$ cat src/rtl/program_loader.sv
// Serial program loader for the paper processor: shifts in a program,
// then gates the core clock-enable until the decoder halts.
module program_loader #(
  parameter int DEPTH  = 4,
  parameter int WIDTH  = 2,
  parameter int ADDR_W = 2
) (
  input  logic              clk,
  input  logic              rst_n,
  input  logic              load_start,
  input  logic              load_abort,
  input  logic              bit_in,
  input  logic              bit_valid,
  output logic              bit_ready,
  input  logic              halt_in,
  input  logic [ADDR_W-1:0] rd_addr,
  output logic [WIDTH-1:0]  rd_data,
  output logic              run_en,
  output logic              busy,
  output logic              load_done,
  output logic [ADDR_W:0]   word_count
);

  localparam int PH_W = (WIDTH > 2) ? $clog2(WIDTH) : 1;

  typedef enum logic [1:0] {
    S_IDLE,
    S_LOAD,
    S_DONE,
    S_RUN
  } state_t;

  state_t            state_q, state_d;
  logic [WIDTH-1:0]  mem_q [DEPTH];
  logic [WIDTH-1:0]  mem_d [DEPTH];
  logic [ADDR_W-1:0] wr_ptr_q, wr_ptr_d;
  logic [PH_W-1:0]   phase_q, phase_d;
  logic [WIDTH-2:0]  sh_q, sh_d;
  logic [ADDR_W:0]   cnt_q, cnt_d;

  logic accept;
  logic last_bit;

  assign accept   = bit_valid && bit_ready;
  assign last_bit = (phase_q == PH_W'(WIDTH - 1));

  always_ff @(posedge clk) begin
    if (!rst_n) begin
      state_q  <= S_IDLE;
      wr_ptr_q <= '0;
      phase_q  <= '0;
      sh_q     <= '0;
      cnt_q    <= '0;
      for (int i = 0; i < DEPTH; i++) mem_q[i] <= '0;
    end else begin
      state_q  <= state_d;
      wr_ptr_q <= wr_ptr_d;
      phase_q  <= phase_d;
      sh_q     <= sh_d;
      cnt_q    <= cnt_d;
      for (int i = 0; i < DEPTH; i++) mem_q[i] <= mem_d[i];
    end
  end

  always_comb begin
    state_d  = state_q;
    wr_ptr_d = wr_ptr_q;
    phase_d  = phase_q;
    sh_d     = sh_q;
    cnt_d    = cnt_q;
    for (int i = 0; i < DEPTH; i++) mem_d[i] = mem_q[i];
    bit_ready = 1'b0;
    run_en    = 1'b0;
    busy      = 1'b0;
    load_done = 1'b0;

    unique case (state_q)
      S_IDLE: begin
        if (load_start) begin
          state_d  = S_LOAD;
          wr_ptr_d = '0;
          phase_d  = '0;
          cnt_d    = '0;
        end
      end
      S_LOAD: begin
        bit_ready = 1'b1;
        busy      = 1'b1;
        // Abort wins over a bit presented in the same cycle.
        if (load_abort) begin
          state_d = S_IDLE;
          phase_d = '0;
        end else if (accept) begin
          if (!last_bit) begin
            sh_d    = (sh_q << 1) | (WIDTH-1)'(bit_in);
            phase_d = phase_q + 1'b1;
          end else begin
            mem_d[wr_ptr_q] = {sh_q, bit_in};
            phase_d  = '0;
            wr_ptr_d = wr_ptr_q + 1'b1;
            if (cnt_q != (ADDR_W+1)'(DEPTH)) cnt_d = cnt_q + 1'b1;
            if (wr_ptr_q == ADDR_W'(DEPTH - 1)) state_d = S_DONE;
          end
        end
      end
      S_DONE: begin
        busy      = 1'b1;
        load_done = 1'b1;
        state_d   = S_RUN;
      end
      S_RUN: begin
        run_en = 1'b1;
        if (halt_in) state_d = S_IDLE;
      end
      default: state_d = S_IDLE;
    endcase
  end

  assign rd_data    = mem_q[rd_addr];
  assign word_count = cnt_q;

endmodule

$ cat config.mk
export PLATFORM = ihp-sg13g2
export DESIGN_NAME = program_loader
export DESIGN_NICKNAME = d
export VERILOG_FILES = /design/src/rtl/program_loader.sv
export SDC_FILE = /design/constraint.sdc
export NUM_CORES = 1
export LEC_CHECK = 0
export BUFFER_PORTS_ARGS = -buffer_cell sg13g2_buf_2
export CORE_MARGIN = 18
export CORE_UTILIZATION = 40
export DETAILED_ROUTE_END_ITERATION = 8
export SKIP_LAST_GASP = 1
export SYNTH_ARGS = -nofsm -noshare
export SYNTH_HDL_FRONTEND = slang
export SYNTH_SLANG_ARGS = --single-unit
$ cat constraint.sdc
create_clock -name clk -period 2.7 [get_ports clk]
set_input_delay 0.27 -clock clk [delete_from_list [all_inputs] [get_ports clk]]
set_output_delay 0.27 -clock clk [all_outputs]
set_load 0.1 [all_outputs]
# --- Word level (Yosys, flattened, before mapping) ---
# Memory sizes are Yosys's and may differ from the RTL's.
# Cells that the tools add are included.
totals:
  ff_bits: 9
  latchBits: 0
  ram_bits: 8
  romBits: 0
  in_bits: 9
  out_inout_bits: 9
  elab_cells: 82
  n_memories: 1
op_classes:
  addsub: 3
  n_mul: 0
  n_div: 0
  magnitude_cmp: 2
  n_eq_ne: 14
  shift: 0
  mux: 40
  n_bitwise: 7
  reduce_logical: 10
mem_list:
  columns: ["name", "depth", "word_bits", "rd", "rd_clocked_by_memory_dff", "wr", "line_no", "text"]
  rows:
  - ["mem_q", 4, 2, 5, 0, 4, "34", "logic [WIDTH-1:0] mem_q [DEPTH];"]
ops:
  columns: ["op", "n"]
  rows:
  - ["$mux W8", 4]
  - ["$mux W2", 15]
  - ["$mux W3", 5]
  - ["$ne A2 B2 Y1 const B", 6]
  - ["$ne A3 B3 Y1 const B", 4]
  - ["$mux W1", 10]
  - ["$reduce_and A5 Y1", 2]
  - ["$bwmux W8", 1]
  - ["$pmux W2 S4", 1]
  - ["$eq A2 B2 Y1 const B", 3]
  - ["$pmux W3 S2", 1]
  - ["$reduce_and A6 Y1", 1]
  - ["$demux W2 S2", 1]
  - ["$or A1 B1 Y1", 4]
  - ["$pmux W2 S2", 1]
  - ["$reduce_and A4 Y1", 1]
  - ["$add A3 B1 Y3 const B", 1]
  - ["$ge A3 B3 Y1 const B", 1]
  - ["$lt A3 B1 Y1 const B", 1]
  - ["$not A2 Y3", 1]
  - ["$reduce_and A3 Y1", 1]
  - ["$add A2 B1 Y2 const B", 1]
  - ["$eq A2 B1 Y1 const B", 1]
  - ["$logic_and A1 B1 Y1", 2]
  - ["6 further kinds", 7]

# --- Depth between registers and ports, before layout ---
# Gate-level depths: netlist of run 1.
logic_depth:
  depth_word: 11
  ltp_mapped: 5
  ltp_nobuf: 4

# --- Worst setup path before layout of run 1 ---
# No wires, ideal clock.
synth_path:
  path_kind: "register -> output"
  from: "register state_q[0]"
  to: "output busy"
  arrival_ps: 1396
  t_required_ps: 2430
  path_slack_ps: 1034
  path_stages_with_launch: 4
  path_buffers: 1
  cell_sequence: "dfrbpq_1 -> buf_2 -> nor2_1 -> nand2b_1"
synth_via:
  elab_chain_cells: 3
  elab_cells_between_ends: 4
  classes_between: "eq/ne (2); mux (1); reduce/logical (1)"
synth_lines:
  columns: ["element", "line_no", "text"]
  rows:
  - ["from (decl)", "33", "state_t state_q, state_d;"]
  - ["from (signal assigned)", "56", "state_q <= state_d;"]
  - ["$eq A2 B1 Y1 or $eq A2 B2 Y1 (tied branches)", "77", "unique case (state_q)"]
  - ["$reduce_or A2 Y1 (no line) *", null, null]
  - ["$mux W1 *", "77", null]
  - ["to (decl)", "19", "output logic busy,"]
# Mark *: on every way between the ends. The rest lies on a longest branch, timed or not.

# --- Final worst setup path of run 1 ---
layout_path:
  from: "register state_q[1]"
  to: "output bit_ready"
layout_via:
  elab_chain_cells: 2
layout_lines:
  columns: ["element", "line_no", "text"]
  rows:
  - ["$eq A2 B1 Y1", "77", null]
  - ["$mux W1", "77", null]
  - ["to (decl)", "14", "output logic bit_ready,"]
# Every way passes these cells.

==> summary.txt, run 1 <==
crit path launch type: flop
Well Taps: 0
commonest non-fill, non-tap cells in the layout: 22 x buf_2, 17 x dfrbpq_1, 17 x tiehi
nets: 157
Area Overhead vs Synth: 16.8%
number of synthesized register bits: 17
Setup-failing EPs final: 0
FF-to-FF Start: last_bit$_SDFFE_PN0P_
PD cells: 231 nW/um^2
skew final: 0.00624 ns
WL/cell: 20.0 microns
cts bufs inserted: 5
H-tree depth: 2
CP Class: flop to primary output
final worst setup slack: 1.39 ns
Worst Setup EP: bit_ready
outcome: completed
Synth cell types: 26
first-pass GRT wire length: 4960 microns
vias in the first global route: 857
Slew Limit Headroom: 85.2%
fin area: 2090 sq um
RSZ-0062 raised after global routing: no
Synth Instances: 109
Post-DP HPWL: 2300 microns
largest area contributor in the netlist: dfrbpq_1
Setup WS pre-CTS: 1.43 ns
Max Clk Rate: 0.761 GHz
Die Y: 103 microns
Clock Pin Slew Worst Setup and Hold Paths: 0.06 ns
Max Root-Sink Buffers: 2
CTS tree: built
quantity of gates resized following cts: 0
Worst setup EP type: primary output
first drt pass iteration count: 4
row count: 17
Fin. Hold Viols: 0
Die Wd: 103 microns
post-CTS setup buffer count: 0
Max FO, Critical Path: 8
global placer's final weighted congestion: 0.481
Finished Core Util: 49.0%
CP required: 2.43 ns
top cells by area, synth: dfrbpq_1 47%, nand2_1 6.1%, nand2b_1 6.1%
filler-free cell count of the finished design: 149
worst skew pair latency: 0.19 ns
Core Region: 4260 sq um
HP Class: input pin to flop
Residual DRC: 0
# clock sinks: 17
max-slew violations: 0
grt Metal2 use: 10.7%
simple-gate portion of the synthesized area: 30.5%
gr busiest metal: Metal2
main combinational cell family by area after synthesis: simple AND/OR/NAND/NOR gates
compound-gate portion of the synthesized area: 12.1%
share of layout cells above drive strength 1: 22.1%
Max VDD drop: 0.00128 V
# IOs: 18
Tightest Pin Transition: 0.371 ns
R2R setup slack: 1.56 ns
Vias: 817
register area share after synthesis: 46.6%
mean number of vias per cell: 5.48
Metal3 Use GR: 7.06%
Worst Path Arrival: 1.04 ns
final worst-path cycle share: 48.7%
remaining global-route overflow: 0
initial antenna violation count: 0
Final ANT Viol Nets: 0
Pleak: 140 nW
Root Driver: buf_2
Yosys top cell area share: 46.6%
mux share of post-synthesis cell area: 5.28%
DRT Wirelength: 2980 microns
TNS Setup: 0 ns
pins over their fanout limit: 0
largest net degree at the start of global routing: 9
reg-to-reg endpoint: word_count[2]$_SDFFE_PN0P_
placed cell count: 141
Critical Path Start: state_q[1]$_SDFFE_PN0P_
Ant. Diodes: 0
max_cap viols: 0
Buffers on Ports: 17
hold-fix buffers at CTS: 0
mapped cell area: 1790 sq um
R2R depth: 4
post-layout minimum cycle time: 1.31 ns
Syn. warnings: 1
Initial Utilization: 42.0%
1st-iter DRT viols: 36
die area: 10,600 sq um
Post-DP Area: 2020 sq um
GRT Total Usage: 4.31%
grt Metal4 use: 0%
Avg Cell Area, Syn: 16.4 sq um
XOR/XNOR Fraction of Synth Area: 0%
most common cell after layout, fill and taps aside: buf_2
==> cell families after synthesis <==
kind of cell | Yosys count
buffers and inverters | 11
DFF | 17
AOI/OAI and AO/OA | 21
other | 1
muxes | 3
and+or+nand+nor | 56
==> synth_stat cells <==
cell and instances:
nand2_1 15, dfrbpq_1 17, nor2_1 6, nor3_1 4, buf_2 1, nor2_2 1
inv_1 7, mux2_1 1, a21oi_2 4, buf_1 1, nand3b_1 2, tiehi 1
and2_1 2, nand2b_1 12, buf_4 1, a22oi_1 2, nor4_2 3, nand3_1 3
nand2b_2 1, mux4_1 2, nand4_1 4, buf_8 1, o21ai_1 7, nor2b_1 1
a21oi_1 8, nor3_2 2
==> registers in the layout (all words and copies together), names as in the netlist <==
name        cells
wr_ptr_q        2
mem_q           8
state_q         2
word_count      3
sh_q            1
last_bit        1
==> power breakdown <==
group | internal (mW) | total (mW) | switching, mW
clock | 0.0401 | 0.101 | 0.0607
sequential | 0.341 | 0.342 | 0.00144
combinational | 0.0129 | 0.0397 | 0.0268
total | 0.394 | 0.483 | 0.0889
==> worst max-delay path, cell delays in order, from the launching register on <==
cell and delay [ns]:
dfrbpq_1 0.24, nand2b_2 0.16, buf_1 0.18, inv_1 0.06, buf_2 0.22
==> cell type report <==
cell class / count / area [sq um]
Clock buffer: 5 / 45.4
Timing Repair Buffer: 20 / 176
Fill cell: 268 / 2170
Multi-Input combinational cell: 80 / 855
Sequential cell: 17 / 833
Inverter: 7 / 38.1
Clock inverter: 3 / 16.3
Tie cell: 17 / 123
==> layer usage <==
metal | part of all wire [%] | wire length [microns] | vias to the layer above
Metal5 | 0 | 0 | -
Metal4 | 0.87 | 26 | 0
Metal3 | 47 | 1400 | 8
Metal2 | 52 | 1550 | 360
Metal1 | - | - | 449
==> worst min-delay path by stage <==
stage | start | to | slack [ns] | cells after the start
2_1_floorplan | mem_q[3][0]$_SDFFE_PN0P_ | mem_q[3][0]$_SDFFE_PN0P_ | 0.28 | 2
3_3_place_gp | mem_q[3][0]$_SDFFE_PN0P_ | mem_q[3][0]$_SDFFE_PN0P_ | 0.29 | 2
3_5_place_dp | mem_q[3][0]$_SDFFE_PN0P_ | mem_q[3][0]$_SDFFE_PN0P_ | 0.30 | 2
4_1_cts | rst_n | sh_q$_SDFFE_PN0P_ | 0.27 | 2
5_1_grt | bit_in | mem_q[2][0]$_SDFFE_PN0P_ | 0.27 | 3
6_report | rst_n | sh_q$_SDFFE_PN0P_ | 0.28 | 2
==> metrics by stage <==
| step | hold slack [ns] | total power, mW |
|---|---|---|
| after floorplan | 0.278 | 0.378 |
| after detailed placement | 0.302 | 0.388 |
| final | 0.275 | 0.483 |
| after global placement | 0.292 | 0.387 |
| after global routing | 0.268 | 0.500 |
| after CTS | 0.274 | 0.486 |
Note: power is estimated with default switching activity, not from simulation.
==> inputs of run 2 (changes only) <==
Clock period 2.7 ns to 1.1 ns, I/O delays scaled along.
==> run 2 against run 1 <==
Power increased by 150%. Combinational power grew to 2.8 times the previous value. Clock skew rose by 0.0019 ns. Worst setup slack lost 1.3 ns. Flip-flop and latch count is the same. Critical path type unchanged. Largest cell class unchanged.
==> summary.txt, run 2 (same netlist as run 1, synthesis figures left out) <==
final worst setup slack: 0.0534 ns (-1.33 ns)
max reg flops: 8 (unchanged)
max_cap viols: 0 (unchanged)
initial antenna violation count: 0 (unchanged)
Buffers on Ports: 17 (unchanged)
Ant. Diodes: 0 (unchanged)
1st-iter DRT viols: 47 (+31%)
CP max-delay cell: dfrbpq_2
CP Class: flop to primary output
GRT Total Usage: 4.29% (-0.020 points)
area of the multi-input gates: 858 sq um (+0.42%)
placed cell count: 143 (+1.4%)
Clock Pin Slew Worst Setup and Hold Paths: 0.06 ns (about the same)
Int Power: 0.978 mW (+150%)
global placer's final weighted congestion: 0.489 (+1.6%)
Max FO, Critical Path: 8 (unchanged)
Worst Path Arrival: 0.94 ns (-0.10 ns)
pins over their fanout limit: 0 (unchanged)
CP max stage delay: 0.24 ns (about the same)
# clock sinks: 17 (unchanged)
Root Driver: buf_2
vias in the first global route: 853 (-0.47%)
crit path launch type: flop
die area: 10,600 sq um (unchanged)
Tightest Pin Transition: 0.220 ns (-0.151 ns)
sequential share of power: 70.4% (-0.5 points)
RSZ-0062 raised after global routing: yes
filler instances: 252 (-6.0%)
Critical Path Start: state_q[1]$_SDFFE_PN0P_
HP Class: input pin to flop
H-tree depth: 2 (unchanged)
Die Wd: 103 microns (unchanged)
Slew Limit Headroom: 91.2% (+6.0 points)
switching power: 0.217 mW (+140%)
hold-fix buffers at CTS: 0 (unchanged)
mean number of vias per cell: 5.50 (+0.25%)
first drt pass iteration count: 4 (unchanged)
final worst-path cycle share: 95.1%
TNS Setup: 0 ns (unchanged)
# IOs: 18 (unchanged)
Worst Setup EP: busy
remaining global-route overflow: 0 (unchanged)
Residual DRC: 0 (unchanged)
largest net degree at the start of global routing: 9 (unchanged)
Worst setup EP type: primary output
reg-to-reg endpoint: mem_q[1][0]$_SDFFE_PN0P_
first-pass GRT wire length: 4950 microns (-0.28%)
Post-DP HPWL: 2460 microns (+7.1%)
worst hold margin: 0.131 ns (-0.144 ns)
CP required: 0.99 ns (-1.44 ns)
share of layout cells above drive strength 1: 26.8% (+4.6 points)
Fin. Hold Viols: 0 (unchanged)
Setup-failing EPs final: 0 (unchanged)
Max VDD drop: 0.00336 V (+160%)
WL/cell: 20.7 microns (+3.7%)
Well Taps: 0 (unchanged)
worst skew pair latency: 0.19 ns (about the same)
Max Root-Sink Buffers: 2 (unchanged)
Setup WS pre-CTS: 0.100 ns (-1.33 ns)
row count: 17 (unchanged)
sw frac: 18.2% (-0.27 points)
part of the power in combinational logic: 9.3% (+1.1 points)
R2R depth: 6 (+2)
PD cells: 553 nW/um^2 (+140%)
Register Area: 836 sq um (+0.44%)
filler-free cell count of the finished design: 153 (+2.7%)
Final ANT Viol Nets: 0 (unchanged)
CTS tree: built
max-slew violations: 0 (unchanged)
Vias: 841 (+2.9%)
Largest Register: mem_q
Area Overhead vs Synth: 20.9%
cts bufs inserted: 5 (unchanged)
post-layout minimum cycle time: 1.05 ns
Core Region: 4260 sq um (unchanged)
nets: 161 (+2.5%)
most common cell after layout, fill and taps aside: buf_2
CP Cell Sequence: nand2b_2 > buf_2 > nand2b_1 > buf_8
commonest non-fill, non-tap cells in the layout: 24 x buf_2, 17 x tiehi, 15 x nand2_1, 15 x dfrbpq_1, 12 x nand2b_1
Pleak: 138 nW (-1.6%)
Die Y: 103 microns (unchanged)
R2R setup slack: 0.09 ns (-1.47 ns)
Initial Utilization: 42.0% (unchanged)
Max Clk Rate: 0.955 GHz
FF-to-FF Start: last_bit$_SDFFE_PN0P_
skew final: 0.00810 ns (+0.00185 ns)
DRT Wirelength: 3170 microns (+6.5%)
clock group share of total power: 20.3% (-0.6 points)
outcome: completed
==> run 2: timing repair <==
item,in CTS,in global routing
endpoints found under the setup margin,2,4
pin swaps,0,2
gates resized for setup,2,2
setup buffers,0,2
==> run 2: area by class of cell <==
| type | instances | area share (%) |
|---|---|---|
| Sequential cell | 17 | 38.7 |
| Clock inverter | 3 | 0.756 |
| Inverter | 7 | 1.85 |
| Timing Repair Buffer | 24 | 11.2 |
| Multi-Input combinational cell | 80 | 39.7 |
| Tie cell | 17 | 5.71 |
| Clock buffer | 5 | 2.10 |
==> run 2: metrics by stage <==
| step | power (mW) | util [%] | instance area, sq um |
|---|---|---|---|
| 6_report | 1.19 | 50.8 | 2160 |
| 5_1_grt | 1.23 | 50.8 | 2160 |
| 4_1_cts | 1.20 | 49.9 | 2120 |
| 3_5_place_dp | 0.956 | 48.2 | 2050 |
| 3_3_place_gp | 0.955 | 48.2 | 2050 |
| 2_1_floorplan | 0.933 | - | 1930 |
==> run 2: routing by layer <==
layer	GRT usage, %	wire length [microns]	share of wire (%)	up-vias
Metal5	0	0	0	-
Metal4	0	25	0.79	0
Metal3	6.79	1310	41	12
Metal2	10.9	1830	58	369
Metal1	-	-	-	460
==> run 2: worst max-delay path, delay by kind of cell (launching register included) <==
kind,cells,cell delay (ns)
buffers and inverters,2,0.27
DFF,1,0.24
and+or+nand+nor,2,0.24
==> run 2: worst min path at each step <==
stage                                   from                        to  slack [ns]  cells after the start
finish                                bit_in  mem_q[3][0]$_SDFFE_PN0P_        0.13                      3
global route                          bit_in  mem_q[3][0]$_SDFFE_PN0P_        0.14                      3
CTS                                   bit_in  mem_q[3][0]$_SDFFE_PN0P_        0.13                      3
detailed placement  mem_q[3][0]$_SDFFE_PN0P_  mem_q[3][0]$_SDFFE_PN0P_        0.30                      2
global placement    mem_q[3][1]$_SDFFE_PN0P_  mem_q[3][1]$_SDFFE_PN0P_        0.29                      2
floorplan                              rst_n         sh_q$_SDFFE_PN0P_        0.20                      1
==> run 2: power groups by stage <==
stage          registers [mW]  logic (mW)  clock network (mW)
2_1_floorplan           0.855      0.0783                   0
3_3_place_gp            0.855       0.100                   0
3_5_place_dp            0.855       0.101                   0
4_1_cts                 0.840       0.104               0.251
5_1_grt                 0.839       0.120               0.273
6_report                0.841       0.112               0.242
==> inputs of run 3 (changes only) <==
Clock period 1.1 ns to 1.3 ns, I/O delays scaled along.
==> run 3 against run 2 <==
First-iteration DRC count rose by 49%. Critical path type unchanged. Flip-flop and latch count stayed put. Register-to-register slack better by 0.15 ns. Worst setup slack improved by 0.082 ns. Hold slack better by 0.011 ns. Power is 16% lower. Non-clock buffer count shrank 3. Clock-buffer cell count unchanged.
==> summary.txt, run 3 (same netlist as run 1, synthesis figures left out) <==
CP required: 1.17 ns (+0.18 ns)
Max Root-Sink Buffers: 2 (unchanged)
Worst Path Arrival: 1.03 ns (+0.09 ns)
Initial Utilization: 42.0% (unchanged)
Ant. Diodes: 0 (unchanged)
share of layout cells above drive strength 1: 23.3% (-3.5 points)
1st-iter DRT viols: 70 (+49%)
min-delay src: rst_n
outcome: completed
final worst setup slack: 0.136 ns (+0.0821 ns)
final worst-path cycle share: 89.6%
Die Y: 103 microns (unchanged)
CP Class: flop to primary output
H-tree depth: 2 (unchanged)
Pleak: 140 nW (+1.2%)
Root Driver: buf_2
remaining global-route overflow: 0 (unchanged)
Metal4 wire length: 33 microns (+32%)
worst hold margin: 0.142 ns (+0.0110 ns)
crit path launch type: flop
mean number of vias per cell: 5.44 (-1.0%)
CP Cell Sequence: nand2b_2 > buf_1 > nand2b_1 > buf_4
Setup-failing EPs final: 0 (unchanged)
cts bufs inserted: 5 (unchanged)
Vias: 816 (-3.0%)
WL Metal2: 1780 microns (-2.9%)
Area Overhead vs Synth: 18.1%
Core Region: 4260 sq um (unchanged)
Post-DP HPWL: 2620 microns (+6.3%)
nets: 158 (-1.9%)
row count: 17 (unchanged)
family with the most delay on the worst path: buffers and inverters
pins over their fanout limit: 0 (unchanged)
hold-fix buffers at CTS: 0 (unchanged)
max reg flops: 8 (unchanged)
WL/cell: 21.6 microns (+4.0%)
global placer's final weighted congestion: 0.500 (+2.2%)
CTS tree: built
Critical Path Start: state_q[1]$_SDFFE_PN0P_
post-layout minimum cycle time: 1.16 ns
PD cells: 475 nW/um^2 (-14%)
first-pass GRT wire length: 5340 microns (+8.0%)
Die Wd: 103 microns (unchanged)
CP max-delay cell: dfrbpq_1
max_cap viols: 0 (unchanged)
area of the multi-input gates: 858 sq um (unchanged)
filler instances: 264 (+4.8%)
Setup WS pre-CTS: 0.235 ns (+0.134 ns)
Max VDD drop: 0.00574 V (+71%)
DRT Wirelength: 3230 microns (+2.0%)
worst skew pair latency: 0.19 ns (about the same)
WL Metal3: 1420 microns (+8.2%)
largest net degree at the start of global routing: 9 (unchanged)
CP max stage delay: 0.23 ns (about the same)
Fin. Hold Viols: 0 (unchanged)
Buffers on Ports: 17 (unchanged)
Residual DRC: 0 (unchanged)
R2R setup slack: 0.24 ns (+0.15 ns)
Tightest Pin Transition: 0.220 ns (-0.000660 ns)
# clock sinks: 17 (unchanged)
initial antenna violation count: 0 (unchanged)
Well Taps: 0 (unchanged)
skew final: 0.00526 ns (-0.00284 ns)
Clock Pin Slew Worst Setup and Hold Paths: 0.06 ns (about the same)
commonest non-fill, non-tap cells in the layout: 21 x buf_2, 17 x dfrbpq_1, 17 x tiehi
# IOs: 18 (unchanged)
max-slew violations: 0 (unchanged)
TNS Setup: 0 ns (unchanged)
FF-to-FF Start: state_q[1]$_SDFFE_PN0P_
Max FO, Critical Path: 7 (-1)
Largest Register: mem_q
Final ANT Viol Nets: 0 (unchanged)
Slew Limit Headroom: 91.2% (about the same)
RSZ-0062 raised after global routing: no
first drt pass iteration count: 4 (unchanged)
vias in the first global route: 866 (+1.5%)
most common cell after layout, fill and taps aside: buf_2
Buf+Inv Stages, Crit Path: 2 (unchanged)
Worst setup EP type: primary output
GRT Total Usage: 4.78% (+0.48 points)
Max Clk Rate: 0.859 GHz
HP Class: input pin to flop
Register Area: 833 sq um (-0.43%)
die area: 10,600 sq um (unchanged)
[run 3: cell types whose count changed in the layout (fill, tap and decap cells not counted), sizes merged]
cell  change
buf       -3
[run 3: area by class of cell]
class                   count  area share, %
multi-input cells          80           40.7
flip-flops and latches     17           39.5
repair buffers             21           9.29
tie cells                  17           5.85
clock buffers               5           2.15
inverters                   7           1.81
clock inverters             3          0.774
[run 3: timing repair]
item | in CTS | in global routing
resized for setup | 0 | 2
setup buffers | 0 | 0
setup endpoints to repair | 0 | 2
[run 3: worst register-to-register path, stage by stage, from the launching register on]
cell and delay [ns]:
dfrbpq_1 0.23, nand2b_2 0.20, buf_1 0.17, nor3_1 0.17
nand3_1 0.12, o21ai_1 0.05
[run 3: metal layers]
| metal | global-route usage (%) | part of all wire [%] | vias to the layer above |
|---|---|---|---|
| Metal1 | - | - | 454 |
| Metal2 | 12.1 | 55 | 355 |
| Metal3 | 7.61 | 44 | 7 |
| Metal4 | 0 | 1.0 | 0 |
| Metal5 | 0 | 0 | - |
[run 3: final timing paths]
check,endpoint,depth (start not counted)
worst min register to register,mem_q[1][1]$_SDFFE_PN0P_,2
worst max register to register,word_count[1]$_SDFFE_PN0P_,5
worst max-delay path,busy,4
worst min-delay path,sh_q$_SDFFE_PN0P_,2
[run 3: stage by stage]
stage	total power, mW	instances	utilization, %	cell area [sq um]
after global placement	0.806	142	47.9	2040
final	1.00	150	49.6	2110
after detailed placement	0.807	142	47.9	2040
after global routing	1.04	150	49.6	2110
after CTS	1.01	150	49.3	2100
after floorplan	0.785	125	-	1910
[run 3: where the power goes]
group / total (mW) / switching [mW] / internal (mW)
sequential: 0.712 / 0.00406 / 0.708
clock: 0.204 / 0.121 / 0.0832
combinational: 0.0864 / 0.0572 / 0.0292
